--- src/rtl/fo_verify_ctrl_if.sv ---
// fo_verify_ctrl_if
//   Groups the signals between the FO verify controller, the ciphertext
//   verify unit and the shared key memory.
//
//   Handshake rules for this bundle:
//   - ver_rst is a level. While it is high the verify unit is held in reset.
//   - The verify unit asserts ver_done, with ver_eq valid, for at least one
//     cycle. It keeps ver_eq stable until ver_rst rises again.
//   - Memory reads are synchronous. The address presented in cycle n returns
//     on mem_din in cycle n+1.
//   - A write happens on every cycle where mem_wr_en=1.
//
//   Modports:
//     master : the controller (drives ver_rst/ver_ilen and the memory port)
//     slave  : the environment (verify unit + memory)
interface fo_verify_ctrl_if;
   logic        ver_rst;
   logic [9:0]  ver_ilen;
   logic [8:0]  ver_rd_addr;
   logic        ver_rd_base_sel;
   logic        ver_done;
   logic        ver_eq;
   logic [8:0]  mem_rd_addr;
   logic        mem_rd_base_sel;
   logic [63:0] mem_din;
   logic        mem_wr_en;
   logic [8:0]  mem_wr_addr;
   logic [63:0] mem_dout;

   modport master (
      output ver_rst, ver_ilen, mem_rd_addr, mem_rd_base_sel,
             mem_wr_en, mem_wr_addr, mem_dout,
      input  ver_rd_addr, ver_rd_base_sel, ver_done, ver_eq, mem_din
   );

   modport slave (
      input  ver_rst, ver_ilen, mem_rd_addr, mem_rd_base_sel,
             mem_wr_en, mem_wr_addr, mem_dout,
      output ver_rd_addr, ver_rd_base_sel, ver_done, ver_eq, mem_din
   );
endinterface

--- src/rtl/fo_verify_ctrl.sv ---
// fo_verify_ctrl
//   Fujisaki-Okamoto re-encryption check controller. It first runs the
//   ciphertext verify unit. It then copies the session key into BASE_OUT,
//   one word at a time. When the ciphertexts matched it copies the
//   re-derived key K'. Otherwise it copies the rejection key z.
//   Both source words are always read, so the selection phase takes
//   3*klen cycles whatever the result is.
//
//   Ports:
//     clk, rst         single clock; asynchronous active-high reset
//     start            one-cycle request, accepted only while busy=0
//     ilen, klen       comparison length / number of 64-bit key words
//     bus (master)     verify-unit control and memory port (fo_verify_ctrl_if)
//     busy             high in every state except IDLE
//     done             one-cycle completion pulse
//     result           1 = ciphertexts equal (K' selected)
//     err              verify watchdog fired
//     dbg_state        current FSM state, for observation only
//
//   Optional build macro: VERIFY_TIMEOUT_EN. When it is defined, a 12-bit
//   watchdog aborts a verify run that lasts {ilen,1'b0}+16 cycles.
//   When it is undefined, VRUN waits indefinitely and err is tied 0.
module fo_verify_ctrl #(
   parameter logic [8:0] BASE_KP  = 9'd0,
   parameter logic [8:0] BASE_Z   = 9'd8,
   parameter logic [8:0] BASE_OUT = 9'd16
) (
   input  logic                    clk,
   input  logic                    rst,
   input  logic                    start,
   input  logic [9:0]              ilen,
   input  logic [2:0]              klen,
   fo_verify_ctrl_if.master        bus,
   output logic                    busy,
   output logic                    done,
   output logic                    result,
   output logic                    err,
   output logic [2:0]              dbg_state
);

   typedef enum logic [2:0] {
      S_IDLE   = 3'd0,
      S_VRUN   = 3'd1,
      S_VLATCH = 3'd2,
      S_RD_KP  = 3'd3,
      S_RD_Z   = 3'd4,
      S_WR     = 3'd5,
      S_FIN    = 3'd6
   } state_t;

   state_t      state, state_nxt;
   logic [2:0]  idx;
   logic [2:0]  klen_reg;
   logic [9:0]  ilen_reg;
   logic [63:0] kp_reg;
   logic        timeout;
   logic        last_word;

   assign bus.ver_ilen = ilen_reg;
   assign dbg_state    = state;
   assign last_word    = (idx == (klen_reg - 3'd1));

`ifdef VERIFY_TIMEOUT_EN
   logic [11:0] wd_cnt;
   logic [11:0] wd_limit;

   assign wd_limit = {1'b0, ilen_reg, 1'b0} + 12'd16;
   // The count holds the number of VRUN cycles already completed. The run
   // aborts at the end of the cycle that brings the count to the limit.
   assign timeout  = (state == S_VRUN) && !bus.ver_done && ((wd_cnt + 12'd1) == wd_limit);

   always_ff @(posedge clk or posedge rst) begin
      if (rst)                  wd_cnt <= '0;
      else if (state != S_VRUN) wd_cnt <= '0;
      else                      wd_cnt <= wd_cnt + 12'd1;
   end

   always_ff @(posedge clk or posedge rst) begin
      if (rst)                          err <= 1'b0;
      else if (state == S_IDLE && start) err <= 1'b0;
      else if (timeout)                 err <= 1'b1;
   end
`else
   assign timeout = 1'b0;
   assign err     = 1'b0;
`endif

   always_ff @(posedge clk or posedge rst) begin
      if (rst) state <= S_IDLE;
      else     state <= state_nxt;
   end

   always_comb begin
      state_nxt           = state;
      busy                = 1'b1;
      done                = 1'b0;
      bus.ver_rst         = 1'b1;
      bus.mem_rd_addr     = 9'd0;
      bus.mem_rd_base_sel = 1'b0;
      bus.mem_wr_en       = 1'b0;
      bus.mem_wr_addr     = 9'd0;
      bus.mem_dout        = 64'd0;
      case (state)
         S_IDLE: begin
            busy = 1'b0;
            if (start) state_nxt = S_VRUN;
         end
         S_VRUN: begin
            // The verify unit owns the read port only while it is running.
            bus.ver_rst         = 1'b0;
            bus.mem_rd_addr     = bus.ver_rd_addr;
            bus.mem_rd_base_sel = bus.ver_rd_base_sel;
            if (bus.ver_done)  state_nxt = S_VLATCH;
            else if (timeout)  state_nxt = (klen_reg == 3'd0) ? S_FIN : S_RD_KP;
         end
         S_VLATCH: begin
            state_nxt = (klen_reg == 3'd0) ? S_FIN : S_RD_KP;
         end
         S_RD_KP: begin
            bus.mem_rd_addr = BASE_KP + {6'd0, idx};
            state_nxt       = S_RD_Z;
         end
         S_RD_Z: begin
            bus.mem_rd_addr = BASE_Z + {6'd0, idx};
            state_nxt       = S_WR;
         end
         S_WR: begin
            // mem_din carries z[idx] here. K'[idx] was parked in kp_reg one cycle earlier.
            bus.mem_wr_en   = 1'b1;
            bus.mem_wr_addr = BASE_OUT + {6'd0, idx};
            bus.mem_dout    = result ? kp_reg : bus.mem_din;
            state_nxt       = last_word ? S_FIN : S_RD_KP;
         end
         S_FIN: begin
            done      = 1'b1;
            state_nxt = S_IDLE;
         end
         default: state_nxt = S_IDLE;
      endcase
   end

   always_ff @(posedge clk or posedge rst) begin
      if (rst) begin
         idx      <= 3'd0;
         klen_reg <= 3'd0;
         ilen_reg <= 10'd0;
         kp_reg   <= 64'd0;
         result   <= 1'b0;
      end else begin
         case (state)
            S_IDLE: begin
               if (start) begin
                  ilen_reg <= ilen;
                  klen_reg <= klen;
                  result   <= 1'b0;
               end
            end
            S_VRUN: begin
               if (timeout) begin
                  result <= 1'b0;
                  idx    <= 3'd0;
               end
            end
            S_VLATCH: begin
               result <= bus.ver_eq;
               idx    <= 3'd0;
            end
            S_RD_Z: kp_reg <= bus.mem_din;
            S_WR: begin
               if (!last_word) idx <= idx + 3'd1;
            end
            default: ;
         endcase
      end
   end

endmodule

--- src/flat_wrapper.sv ---
// flat-port wrapper written by rule: the top's interface ports become plain ports
module fo_verify_ctrl_flat 
#(
   parameter logic [8:0] BASE_KP  = 9'd0,
   parameter logic [8:0] BASE_Z   = 9'd8,
   parameter logic [8:0] BASE_OUT = 9'd16
)
  (clk, rst, start, ilen, klen, busy, done, result, err, dbg_state, bus_ver_rst, bus_ver_ilen, bus_mem_rd_addr, bus_mem_rd_base_sel, bus_mem_wr_en, bus_mem_wr_addr, bus_mem_dout, bus_ver_rd_addr, bus_ver_rd_base_sel, bus_ver_done, bus_ver_eq, bus_mem_din);
  fo_verify_ctrl_if bus_i ();
  input  logic clk;
  input  logic rst;
  input  logic start;
  input  logic [9:0] ilen;
  input  logic [2:0] klen;
  output logic busy;
  output logic done;
  output logic result;
  output logic err;
  output logic [2:0] dbg_state;
  output wire logic [$bits(bus_i.ver_rst)-1:0] bus_ver_rst;
  output wire logic [$bits(bus_i.ver_ilen)-1:0] bus_ver_ilen;
  output wire logic [$bits(bus_i.mem_rd_addr)-1:0] bus_mem_rd_addr;
  output wire logic [$bits(bus_i.mem_rd_base_sel)-1:0] bus_mem_rd_base_sel;
  output wire logic [$bits(bus_i.mem_wr_en)-1:0] bus_mem_wr_en;
  output wire logic [$bits(bus_i.mem_wr_addr)-1:0] bus_mem_wr_addr;
  output wire logic [$bits(bus_i.mem_dout)-1:0] bus_mem_dout;
  input wire logic [$bits(bus_i.ver_rd_addr)-1:0] bus_ver_rd_addr;
  input wire logic [$bits(bus_i.ver_rd_base_sel)-1:0] bus_ver_rd_base_sel;
  input wire logic [$bits(bus_i.ver_done)-1:0] bus_ver_done;
  input wire logic [$bits(bus_i.ver_eq)-1:0] bus_ver_eq;
  input wire logic [$bits(bus_i.mem_din)-1:0] bus_mem_din;
  assign bus_ver_rst = bus_i.ver_rst;
  assign bus_ver_ilen = bus_i.ver_ilen;
  assign bus_mem_rd_addr = bus_i.mem_rd_addr;
  assign bus_mem_rd_base_sel = bus_i.mem_rd_base_sel;
  assign bus_mem_wr_en = bus_i.mem_wr_en;
  assign bus_mem_wr_addr = bus_i.mem_wr_addr;
  assign bus_mem_dout = bus_i.mem_dout;
  assign bus_i.ver_rd_addr = bus_ver_rd_addr;
  assign bus_i.ver_rd_base_sel = bus_ver_rd_base_sel;
  assign bus_i.ver_done = bus_ver_done;
  assign bus_i.ver_eq = bus_ver_eq;
  assign bus_i.mem_din = bus_mem_din;
  fo_verify_ctrl #(.BASE_KP(BASE_KP), .BASE_Z(BASE_Z), .BASE_OUT(BASE_OUT)) u_core (.clk(clk), .rst(rst), .start(start), .ilen(ilen), .klen(klen), .bus(bus_i), .busy(busy), .done(done), .result(result), .err(err), .dbg_state(dbg_state));
endmodule
--- config.mk ---
export PLATFORM = ihp-sg13g2
export DESIGN_NAME = fo_verify_ctrl_flat
export DESIGN_NICKNAME = d
export VERILOG_FILES = /design/src/rtl/fo_verify_ctrl_if.sv /design/src/rtl/fo_verify_ctrl.sv /design/src/flat_wrapper.sv
export SDC_FILE = /design/constraint.sdc
export NUM_CORES = 1
export LEC_CHECK = 0
export ABC_AREA = 1
export BUFFER_PORTS_ARGS = -buffer_cell sg13g2_buf_2
export CORE_MARGIN = 20
export CORE_UTILIZATION = 25
export DETAILED_ROUTE_END_ITERATION = 6
export GPL_ROUTABILITY_DRIVEN = 1
export HOLD_SLACK_MARGIN = 0.12
export PLACE_DENSITY_LB_ADDON = 0.12
export SYNTH_ARGS = -nofsm -noshare
export SYNTH_HDL_FRONTEND = slang
export SYNTH_SLANG_ARGS = --single-unit
--- constraint.sdc ---
create_clock -name clk -period 4.15 [get_ports clk]
set_input_delay 0.83 -clock clk [delete_from_list [all_inputs] [get_ports clk]]
set_output_delay 0.83 -clock clk [all_outputs]
set_load 0.01 [all_outputs]
Yosys cells after proc, flatten, opt, wreduce, memory -nomap -nowiden
Index checks and enable logic that the tools add are counted.
{"block": "word_totals", "register_bits": 84, "word_cells": 46}
{"block": "op_classes", "add_sub_neg": 4, "n_eq_ne": 10, "n_mux": 18, "reduce_logical": 8}
{"operator": "$mux 64", "n": 2}
{"operator": "$pmux 9 s3", "n": 1}
{"operator": "$pmux 3 s6", "n": 1}
{"operator": "$mux 3", "n": 5}
{"operator": "$eq 3x3->1 const B", "n": 3}
{"operator": "$mux 9", "n": 1}
{"operator": "$reduce_and 2->1", "n": 4}
{"operator": "$add 5x3->6 const A", "n": 1}
{"operator": "$eq 3x2->1 const B", "n": 2}
{"operator": "$logic_not 3->1", "n": 2}
{"operator": "$mux 1", "n": 6}
{"operator": "$ne 2x2->1 const B", "n": 3}
{"operator": "$pmux 3 s2", "n": 1}
{"operator": "$add 4x3->5 const A", "n": 1}
{"operator": "$reduce_bool 2->1", "n": 2}
{"operator": "$add 3x1->3 const B", "n": 1}
{"operator": "$eq 3x1->1 const B", "n": 1}
{"operator": "$eq 3x3->1", "n": 1}
{"operator": "$sub 3x1->3 const B", "n": 1}
{"operator": "$pmux 1 s2", "n": 1}

Longest topological paths before layout
Gate-level depths: netlist (run 1).
{"block": "depth", "word_depth": 4, "mapped_depth": 9, "ltp_nobuf": 9}

Worst setup path before layout (run 1)
OpenSTA, ideal clock, no wires.
{"block": "synth_path", "path_type": "in2out", "start": "in bus_mem_din[24]", "end": "out bus_mem_dout[24]", "t_arrival_ps": 1041, "required_time_ps": 3320, "path_slack_ps": 2279, "path_stages": 4, "n_path_buf": 0, "cell_sequence": "inv_1 nor2_1 a21oi_1 nor2_1"}
{"block": "synth_via", "elab_chain_len": 2}
{"item": "from (decl)", "line_no": "flat_wrapper.sv:31", "source": "input wire logic [$bits(bus_i.mem_din)-1:0] bus_mem_din;"}
{"item": "$mux 64", "line_no": "fo_verify_ctrl.sv:131", "source": "bus.mem_dout = result ? kp_reg : bus.mem_din;"}
{"item": "$mux 64", "line_no": "fo_verify_ctrl.sv:103", "source": "case (state)"}
{"item": "to (decl)", "line_no": "flat_wrapper.sv:26", "source": "output wire logic [$bits(bus_i.mem_dout)-1:0] bus_mem_dout;"}
No other way between the ends.

Final worst setup path (run 1)
{"block": "layout_path", "start": "reg u_core.state[0], in the netlist u_core.dbg_state[0]", "end": "out bus_mem_dout[19]"}
{"block": "layout_via", "elab_chain_len": 2}
{"item": "from (decl)", "line_no": "fo_verify_ctrl.sv:51", "source": "state_t state, state_nxt;"}
{"item": "from (signal assigned)", "line_no": "fo_verify_ctrl.sv:90", "source": "else state <= state_nxt;"}
{"item": "$eq 3x3->1", "line_no": "fo_verify_ctrl.sv:103"}
{"item": "$mux 64", "line_no": "fo_verify_ctrl.sv:103"}
No other way between the ends.

==> results of run 1 <==
## cells in the final DEF (no fill, tap or decap), drive strengths merged, types with 6 or more instances in the layout
| master | Yosys | final |
|---|---|---|
| buf | 46 | 270 |
| nor2 | 140 | 140 |
| inv | 82 | 94 |
| nand2 | 86 | 86 |
| dfrbpq | 84 | 84 |
| o21ai | 72 | 72 |
| a21oi | 70 | 70 |
| mux2 | 10 | 10 |
| nand3 | 9 | 9 |
| nor2b | 6 | 6 |
| tielo | 1 | 6 |
## how the worst max path moves through the flow
stage / endpoint / depth (start not counted) / slack (ps)
after floorplan: u_core.bus.ver_ilen[0] / 1 / 1660
after CTS: bus_mem_dout[19] / 10 / 1400
after global placement: bus_mem_dout[24] / 10 / 1820
final: bus_mem_dout[19] / 10 / 1480
after detailed placement: bus_mem_dout[19] / 10 / 1730
after global routing: bus_mem_dout[25] / 10 / 1230
## where the power goes
part           internal [W]  total, W  switching [W]
sequential          0.00164   0.00177       0.000138
combinational      0.000395  0.000965       0.000569
clock              0.000585  0.000860       0.000273
## through the flow
step	instance area [µm²]	setup slack [ps]	hold slack, ps	power [W]	utilization, %
global placement	10200	1820	280	0.00275	30.5
CTS	11000	1400	292	0.00364	33.0
finish	11000	1480	290	0.00360	33.0
detailed placement	10200	1730	282	0.00276	30.5
floorplan	8570	1660	268	0.00243	-
global route	11000	1230	302	0.00382	33.0
## cell type report
| class | instances | area (µm²) |
|---|---|---|
| timing repair buffer | 253 | 2180 |
| multi-input combinational | 401 | 3410 |
| inverter | 82 | 461 |
| clock buffer | 17 | 749 |
| sequential | 84 | 4120 |
| tie | 6 | 43.5 |
| clock inverter | 12 | 65.3 |
| fill | 2289 | 22400 |
## worst max-delay path, delay by kind of cell, from the launching register on
| kind | cells | cell delay [ps] |
|---|---|---|
| AND/OR/NAND/NOR | 3 | 350 |
| buffers and inverters | 7 | 940 |
| flip-flops | 1 | 260 |
## logic make-up after synthesis
| group | synth area share [%] |
|---|---|
| AO/OA/AOI/OAI | 15.1 |
| other | 0.0851 |
| multiplexers | 2.13 |
| flip-flops | 48.2 |
| XOR/XNOR | 0.510 |
| AND/OR/NAND/NOR | 22.2 |
| buffers and inverters | 11.7 |
## metal layers
layer	global-route usage, %	up-vias
Metal1	-	2447
Metal3	9.84	24
Metal5	0	-
Metal4	0	0
Metal2	12.6	1948
==> results.sh, run 1 <==
export IMPL_crit_fanout=8
export IMPL_fin_skew_ps=3.82
export IMPL_cpMostUsedCell="buf_1"
export IMPL_cts_clk_slew_worst_paths_ps=30
export IMPL_track_usage_pct=5.55
export IMPL_cts_inserted_buffers=17
export IMPL_end_kind="output pin"
export IMPL_rows=48
export IMPL_synth_top_area_cell="dfrbpq_1"
export IMPL_layout_cells_non_filler=855
export IMPL_dp_cells=826
export IMPL_die_x_um=225
export IMPL_io_pins=194
export IMPL_finalSetupViolations=0
export IMPL_post_cts_setup_buffers=0
export IMPL_syn_area_um2=8530
export IMPL_max_vdd_ir_drop_mv=5.63
export IMPL_ys_ff_latch=84
export IMPL_netlist_instances=614
export IMPL_finalHoldViolCount=0
export IMPL_grt_pass1_vias=4786
export IMPL_maxSlewHeadroom_pct=89.5
export IMPL_reg2regPathDepth=10
export IMPL_reg2reg_slack_ps=2390
export IMPL_p_leak_nw=1450
export IMPL_crit_type="reg -> out"
export IMPL_crit_slowest_cell="dfrbpq_1"
export IMPL_hold_end="u_core.kp_reg[34]"
export IMPL_finalSetupTns_ps=0
export IMPL_rsz0062_at_grt="false"
export IMPL_cts_sinks=84
export IMPL_ctsHoldBuffers=0
export IMPL_wl_um=21200
export IMPL_power_density_nw_per_um2=327
export IMPL_drtPass1Iterations=4
export IMPL_largest_register_ffs=64
export IMPL_syn_area_per_cell_um2=13.9
export IMPL_route_metal3_wl_um=10300
export IMPL_diodes=0
export IMPL_start_kind="flop"
export IMPL_critical_path_max_stage_delay_ps=260
export IMPL_worstHoldStart="u_core.kp_reg[34]"
export IMPL_grt_first_pass_wirelength_um=31900
export IMPL_antenna_found_initial=0
export IMPL_grt_max_degree=17
export IMPL_nNetsFinal=937
export IMPL_dp_hpwl_um=17600
export IMPL_routed_top_layer="Metal4"
export IMPL_synth_common_cells="nor2_1, dfrbpq_1, nand2_1"
export IMPL_wl_per_cell_um=24.8
export IMPL_postRouteAntennaNets=0
export IMPL_ctsResizeCount=0
export IMPL_grt_overflow=0
export IMPL_worstPathCellList="nand2_2, nor2_2, inv_4, buf_1, buf_1, buf_1, buf_1, buf_1, nor2_1, buf_2"
export IMPL_ctsRootBufferMaster="buf_8"
export IMPL_violations="max-fanout violations"
export IMPL_synth_cell_types=21
export IMPL_drive_above_1_share_pct=26.7
export IMPL_period_minus_slack_ps=2670
export IMPL_htreeDepth=4
export IMPL_fmax_mhz=375
export IMPL_cts_tree="done"
export IMPL_worstMarginPinSlew_ps=263
export IMPL_cp_arrival_ps=1840
export IMPL_nWellTaps=0
export IMPL_drc_errors=0
export IMPL_place_gp_congestion=0.575
export IMPL_cap_violations=0
export IMPL_io_buffers=187
export IMPL_die_h_um=225
export IMPL_dieArea_um2=50500
export IMPL_areaGrowthSynthToFinish_pct=29.2
export IMPL_drt_iter0_markers=135
export IMPL_clk_latency_ps=300
export IMPL_min_period_over_period_pct=64.3
export IMPL_r2r_start="u_core.dbg_state[0]"
export IMPL_synthTopCellsByArea="dfrbpq_1, nor2_1, o21ai_1"
export IMPL_coreArea_um2=33400
export IMPL_ys_flop_type="dfrbpq_1"
export IMPL_crit_start="u_core.dbg_state[0]"
export IMPL_final_max_slew_viol_count=0
export IMPL_yosys_area_top_type_share_pct=48.2
export IMPL_wl_metal4_um=108
export IMPL_yosys_warnings=1
export IMPL_hold_depth=2
export IMPL_start_util_pct=25.5
export IMPL_hold_class="reg -> reg"
export IMPL_avgViaCountPerCell=5.17
export IMPL_cts_buffer_depth=2
export IMPL_ys_seq_area_share_pct=48.2
export IMPL_synthMostInstantiatedCell="nor2_1"
export IMPL_vias=4419
export IMPL_worstPathRequired_ps=3320
export IMPL_status="complete, but fails checks"
export IMPL_r2r_end="u_core.kp_reg[8]"
export IMPL_drv_fanout=1
export IMPL_wl_metal2_um=10800
No activity file was read; power rests on OpenSTA's default activity.
==> run 2: changes to the inputs <==
--- a/config.mk
+++ b/config.mk
@@ -5,7 +5,7 @@
 export SDC_FILE = /design/constraint.sdc
 export NUM_CORES = 1
 export LEC_CHECK = 0
-export ABC_AREA = 1
+export ABC_AREA = 0
 export BUFFER_PORTS_ARGS = -buffer_cell sg13g2_buf_2
 export CORE_MARGIN = 20
 export CORE_UTILIZATION = 25
==> constraint.sdc (replaced) <==
create_clock -name clk -period 2.14 [get_ports clk]
set_input_delay 0.428 -clock clk [delete_from_list [all_inputs] [get_ports clk]]
set_output_delay 0.428 -clock clk [all_outputs]
set_load 0.01 [all_outputs]
==> run 2 against run 1 <==
Compared with the run above:
- the run still ends with max-fanout violations unresolved
- worst setup slack got worse by 1200 ps
- via count decreased by 12%
- synthesized area decreased by 0.91%
- sequential power increased by 97%
- worst hold slack improved by 25 ps
==> results.sh, run 2 <==
export IMPL_post_cts_setup_buffers=0
export IMPL_cp_arrival_ps=1470
export IMPL_antenna_found_initial=0
export IMPL_final_max_slew_viol_count=0
export IMPL_yosys_warnings=1
export IMPL_syn_area_per_cell_um2=17.5
export IMPL_diodes=0
export IMPL_worstMarginPinSlew_ps=340
export IMPL_nNetsFinal=807
export IMPL_rows=47
export IMPL_coreArea_um2=32600
export IMPL_dp_hpwl_um=17200
export IMPL_drt_iter0_markers=104
export IMPL_final_cell_mix="buf_2, dfrbpq_1, mux2_1"
export IMPL_finalSetupTns_ps=0
export IMPL_whs_ps=314
export IMPL_end_kind="output pin"
export IMPL_avgViaCountPerCell=5.34
export IMPL_nWellTaps=0
export IMPL_ys_ff_latch=84
export IMPL_drtPass1Iterations=4
export IMPL_synthTopCellsByArea="dfrbpq_1, mux2_1, a21oi_1"
export IMPL_cts_buffer_depth=2
export IMPL_ctsResizeCount=0
export IMPL_synth_cell_types=28
export IMPL_cap_violations=0
export IMPL_postRouteAntennaNets=0
export IMPL_crit_buf_inv=4
export IMPL_finalSetupViolations=0
export IMPL_start_util_pct=25.9
export IMPL_htreeDepth=4
export IMPL_hold_class="reg -> reg"
export IMPL_hold_depth=1
export IMPL_cts_sinks=84
export IMPL_die_h_um=224
export IMPL_worstHoldStart="u_core.klen_reg[0]"
export IMPL_start_kind="flop"
export IMPL_grt_max_degree=17
export IMPL_clk_latency_ps=290
export IMPL_ys_flop_type="dfrbpq_1"
export IMPL_ys_seq_area_share_pct=48.7
export IMPL_grt_pass1_vias=4271
export IMPL_final_common_cell="buf_2"
export IMPL_netlist_instances=484
export IMPL_yosys_area_top_type_share_pct=48.7
export IMPL_cp_top_family="buffers and inverters"
export IMPL_ctsHoldBuffers=0
export IMPL_cts_inserted_buffers=17
export IMPL_place_gp_congestion=0.580
export IMPL_fin_skew_ps=4.10
export IMPL_synthMostInstantiatedCell="dfrbpq_1"
export IMPL_max_vdd_ir_drop_mv=5.82
export IMPL_drive_above_1_share_pct=30.5
export IMPL_critical_path_max_stage_delay_ps=240
export IMPL_syn_area_um2=8450
export IMPL_period_minus_slack_ps=1900
export IMPL_min_period_over_period_pct=88.6
export IMPL_cpMostUsedCell="buf_1"
export IMPL_violations="max-fanout violations"
export IMPL_grt_overflow=0
export IMPL_critical_path_cell_count=7
export IMPL_reg2regPathDepth=5
export IMPL_vias=3871
export IMPL_dieArea_um2=50100
export IMPL_fin_ws_ps=243
export IMPL_fmax_mhz=527
export IMPL_p_leak_nw=1410
export IMPL_grt_first_pass_wirelength_um=30900
export IMPL_worstPathCellList="nor2b_2, nand2_1, buf_4, buf_1, buf_1, nor2_1, buf_2"
export IMPL_reg2reg_slack_ps=780
export IMPL_finalHoldViolCount=0
export IMPL_maxSlewHeadroom_pct=86.5
export IMPL_largest_register_ffs=64
export IMPL_drc_errors=0
export IMPL_rsz0062_at_grt="false"
export IMPL_status="complete, but fails checks"
export IMPL_synth_top_area_cell="dfrbpq_1"
export IMPL_io_pins=194
export IMPL_report_power_total_w=0.00738
export IMPL_wl_per_cell_um=28.5
export IMPL_die_x_um=224
export IMPL_ctsRootBufferMaster="buf_8"
export IMPL_cts_tree="done"
export IMPL_drv_fanout=1
export IMPL_cts_clk_slew_worst_paths_ps=30
export IMPL_track_usage_pct=5.45
export IMPL_crit_start="u_core.dbg_state[0]"
export IMPL_power_density_nw_per_um2=668
export IMPL_r2r_start="u_core.dbg_state[1]"
export IMPL_endpoint="bus_mem_dout[25]"
export IMPL_crit_fanout=8
export IMPL_r2r_end="u_core.kp_reg[33]"
export IMPL_dpl_worst_slack_ps=493
export IMPL_fillers=2158
export IMPL_synth_common_cells="dfrbpq_1, mux2_1, nor2_1"
export IMPL_worstPathRequired_ps=1710
export IMPL_io_buffers=187
export IMPL_crit_slowest_cell="dfrbpq_1"
export IMPL_areaGrowthSynthToFinish_pct=30.6
export IMPL_crit_type="reg -> out"
export IMPL_wl_um=20700
==> run 2: per-layer routing <==
layer | global-route usage, % | vias to the layer above | wire length (µm)
Metal1 | - | 2157 | -
Metal2 | 12.5 | 1706 | 10800
Metal3 | 9.60 | 8 | 9860
Metal4 | 0 | 0 | 25
Metal5 | 0 | - | 0
==> run 2: kinds of logic (layout without fill, tap and decap cells) <==
| kind of cell | count (synthesis) | in the layout | share of synthesized area (%) |
|---|---|---|---|
| mux | 82 | 82 | 17.7 |
| other cells | 1 | 6 | 0.0859 |
| simple gates | 171 | 171 | 17.1 |
| compound gates | 87 | 87 | 9.79 |
| buf+inv | 58 | 294 | 6.53 |
| flops | 84 | 84 | 48.7 |
| xor+xnor | 1 | 1 | 0.172 |
==> run 2: area by class of cell <==
type                       instances  area, µm²  area share, %
sequential                        84       4120           37.3
multi-input combinational        341       3780           34.2
timing repair buffer             254       2220           20.1
clock buffer                      17        749           6.79
clock inverter                    12       65.3          0.592
inverter                          11       63.5          0.575
tie                                6       43.5          0.394
==> run 2: power breakdown <==
part / total [W] / switching, W / internal, W
Combinational: 0.00224 / 0.00105 / 0.00119
Sequential: 0.00349 / 0.000293 / 0.00320
Clock: 0.00165 / 0.000516 / 0.00113
Total: 0.00738 / 0.00186 / 0.00552
==> run 2: how the worst min path moves through the flow <==
stage	endpoint	slack, ps
after floorplan	u_core.kp_reg[50]	300
after global placement	u_core.bus.ver_ilen[7]	310
after detailed placement	u_core.klen_reg[0]	310
after CTS	u_core.bus.ver_ilen[8]	300
after global routing	u_core.bus.ver_ilen[1]	300
final	u_core.klen_reg[0]	310
==> run 2: stage by stage <==
step / area [µm²] / std cells / util, %
after floorplan: 8490 / 489 / -
after global placement: 10200 / 696 / 31.4
after detailed placement: 10200 / 696 / 31.4
after CTS: 11000 / 725 / 33.9
after global routing: 11000 / 725 / 33.9
final: 11000 / 725 / 33.9
==> run 2: worst reg2reg max path, stage delays in order, from the launching register on <==
cell,delay [ps]
dfrbpq_1,260
nor2_2,140
nand2_1,270
buf_4,190
buf_1,200
mux2_1,180
==> run 3: changes to the inputs <==
--- a/config.mk
+++ b/config.mk
@@ -5,7 +5,7 @@
 export SDC_FILE = /design/constraint.sdc
 export NUM_CORES = 1
 export LEC_CHECK = 0
-export ABC_AREA = 0
+export ABC_AREA = 1
 export BUFFER_PORTS_ARGS = -buffer_cell sg13g2_buf_2
 export CORE_MARGIN = 20
 export CORE_UTILIZATION = 25
==> run 3 against run 2 <==
Compared with the run above:
- the run still ends with max-fanout violations unresolved
- total power down 5.0%
- worst setup slack better by 15 ps
- routed wire length rose by 5.1%
- highest routed layer unchanged
- cell count up 19%
==> results.sh, run 3 (same netlist as run 1, synthesis figures left out) <==
export IMPL_wl_metal2_um=11000
export IMPL_avgViaCountPerCell=5.10
export IMPL_cts_tree="done"
export IMPL_fillers=2271
export IMPL_nNetsFinal=947
export IMPL_maxSlewHeadroom_pct=85.7
export IMPL_layout_cells_non_filler=865
export IMPL_drc_errors=0
export IMPL_period_minus_slack_ps=1880
export IMPL_fmax_mhz=532
export IMPL_drtPass1Iterations=4
export IMPL_cp_arrival_ps=1450
export IMPL_largest_register_ffs=64
export IMPL_report_power_total_w=0.00701
export IMPL_cts_inserted_buffers=17
export IMPL_ctsRootBufferMaster="buf_8"
export IMPL_end_kind="output pin"
export IMPL_wl_um=21700
export IMPL_finalSetupViolations=0
export IMPL_finalSetupTns_ps=0
export IMPL_cts_sinks=84
export IMPL_place_gp_congestion=0.571
export IMPL_whs_ps=288
export IMPL_p_leak_nw=1450
export IMPL_coreArea_um2=33400
export IMPL_dp_cells=836
export IMPL_drive_above_1_share_pct=26.9
export IMPL_status="complete, but fails checks"
export IMPL_track_usage_pct=5.73
export IMPL_post_cts_setup_buffers=0
export IMPL_power_density_nw_per_um2=630
export IMPL_dp_hpwl_um=17900
export IMPL_grt_overflow=0
export IMPL_vias=4414
export IMPL_wl_per_cell_um=25.1
export IMPL_drt_iter0_markers=115
export IMPL_wl_metal4_um=115
export IMPL_metal2_usage_pct=12.8
export IMPL_final_common_cell="buf_2"
export IMPL_cts_buffer_depth=2
export IMPL_grt_first_pass_wirelength_um=32900
export IMPL_top_usage_layer="Metal2"
export IMPL_diodes=0
export IMPL_violations="max-fanout violations"
export IMPL_ctsResizeCount=0
export IMPL_crit_type="reg -> out"
export IMPL_io_buffers=187
export IMPL_dieArea_um2=50500
export IMPL_worstMarginPinSlew_ps=359
export IMPL_final_core_util_pct=33.3
export IMPL_cap_violations=0
export IMPL_final_cell_mix="buf_2, nor2_1, inv_1"
export IMPL_max_vdd_ir_drop_mv=8.15
export IMPL_grt_use_metal3_pct=10.4
export IMPL_grt_metal4_usage_pct=0
export IMPL_start_util_pct=25.5
export IMPL_route_metal3_wl_um=10600
export IMPL_rsz0062_at_grt="false"
export IMPL_rows=48
export IMPL_grt_pass1_vias=4917
export IMPL_crit_fanout=8
export IMPL_ctsHoldBuffers=0
export IMPL_die_x_um=225
export IMPL_fin_skew_ps=2.66
export IMPL_drv_fanout=1
export IMPL_die_h_um=225
export IMPL_clk_latency_ps=290
export IMPL_hold_class="reg -> reg"
export IMPL_min_period_over_period_pct=87.9
export IMPL_worstPathRequired_ps=1710
export IMPL_finalHoldViolCount=0
export IMPL_grt_max_degree=17
export IMPL_postRouteAntennaNets=0
export IMPL_htreeDepth=4
export IMPL_io_pins=194
export IMPL_final_max_slew_viol_count=0
export IMPL_antenna_found_initial=0
export IMPL_nWellTaps=0
export IMPL_cts_clk_slew_worst_paths_ps=30
export IMPL_start_kind="flop"
export IMPL_areaGrowthSynthToFinish_pct=30.4
run 3: layout make-up:
class / count / area, µm² / share of cell area [%]
Clock buffer: 17 / 749 / 6.73
Sequential cell: 84 / 4120 / 37.0
Inverter: 82 / 461 / 4.14
Tie cell: 6 / 43.5 / 0.391
Multi-Input combinational cell: 401 / 3410 / 30.7
Clock inverter: 12 / 65.3 / 0.587
Timing Repair Buffer: 263 / 2280 / 20.5
run 3: worst paths after layout:
kind                                     start                end  slack (ps)  depth (start not counted)
min in group asynchronous                  rst  u_core.kp_reg[50]         590                          2
max in group asynchronous                  rst   u_core.kp_reg[6]        1150                          4
setup / recovery           u_core.dbg_state[0]   bus_mem_dout[37]         260                          7
setup reg to reg           u_core.dbg_state[0]  u_core.kp_reg[31]         790                          8
hold / removal               u_core.kp_reg[11]  u_core.kp_reg[11]         290                          2
hold reg to reg              u_core.kp_reg[11]  u_core.kp_reg[11]         290                          2
run 3: per-stage QoR:
stage               worst slack [ps]  cell area, µm²
finish                           259           11100
global route                    77.4           11100
CTS                              192           11100
detailed placement               522           10300
global placement                 583           10300
floorplan                       49.5            8570
run 3: critical path: stages (launching register included):
cell	delay, ps
dfrbpq_1	250
nand2_2	90
nor2_2	170
inv_4	100
buf_1	170
buf_1	180
nor2_1	100
buf_2	100
run 3: power by group:
| part | internal [W] | switching, W | total, W |
|---|---|---|---|
| clock network | 0.00113 | 0.000524 | 0.00166 |
| registers | 0.00317 | 0.000275 | 0.00345 |
| logic | 0.000797 | 0.00110 | 0.00190 |
| total | 0.00510 | 0.00190 | 0.00701 |
run 3: routing by layer:
| metal | vias up | part of all wire (%) |
|---|---|---|
| Metal1 | 2467 | - |
| Metal2 | 1931 | 51 |
| Metal3 | 16 | 49 |
| Metal4 | 0 | 0.53 |
| Metal5 | - | 0 |
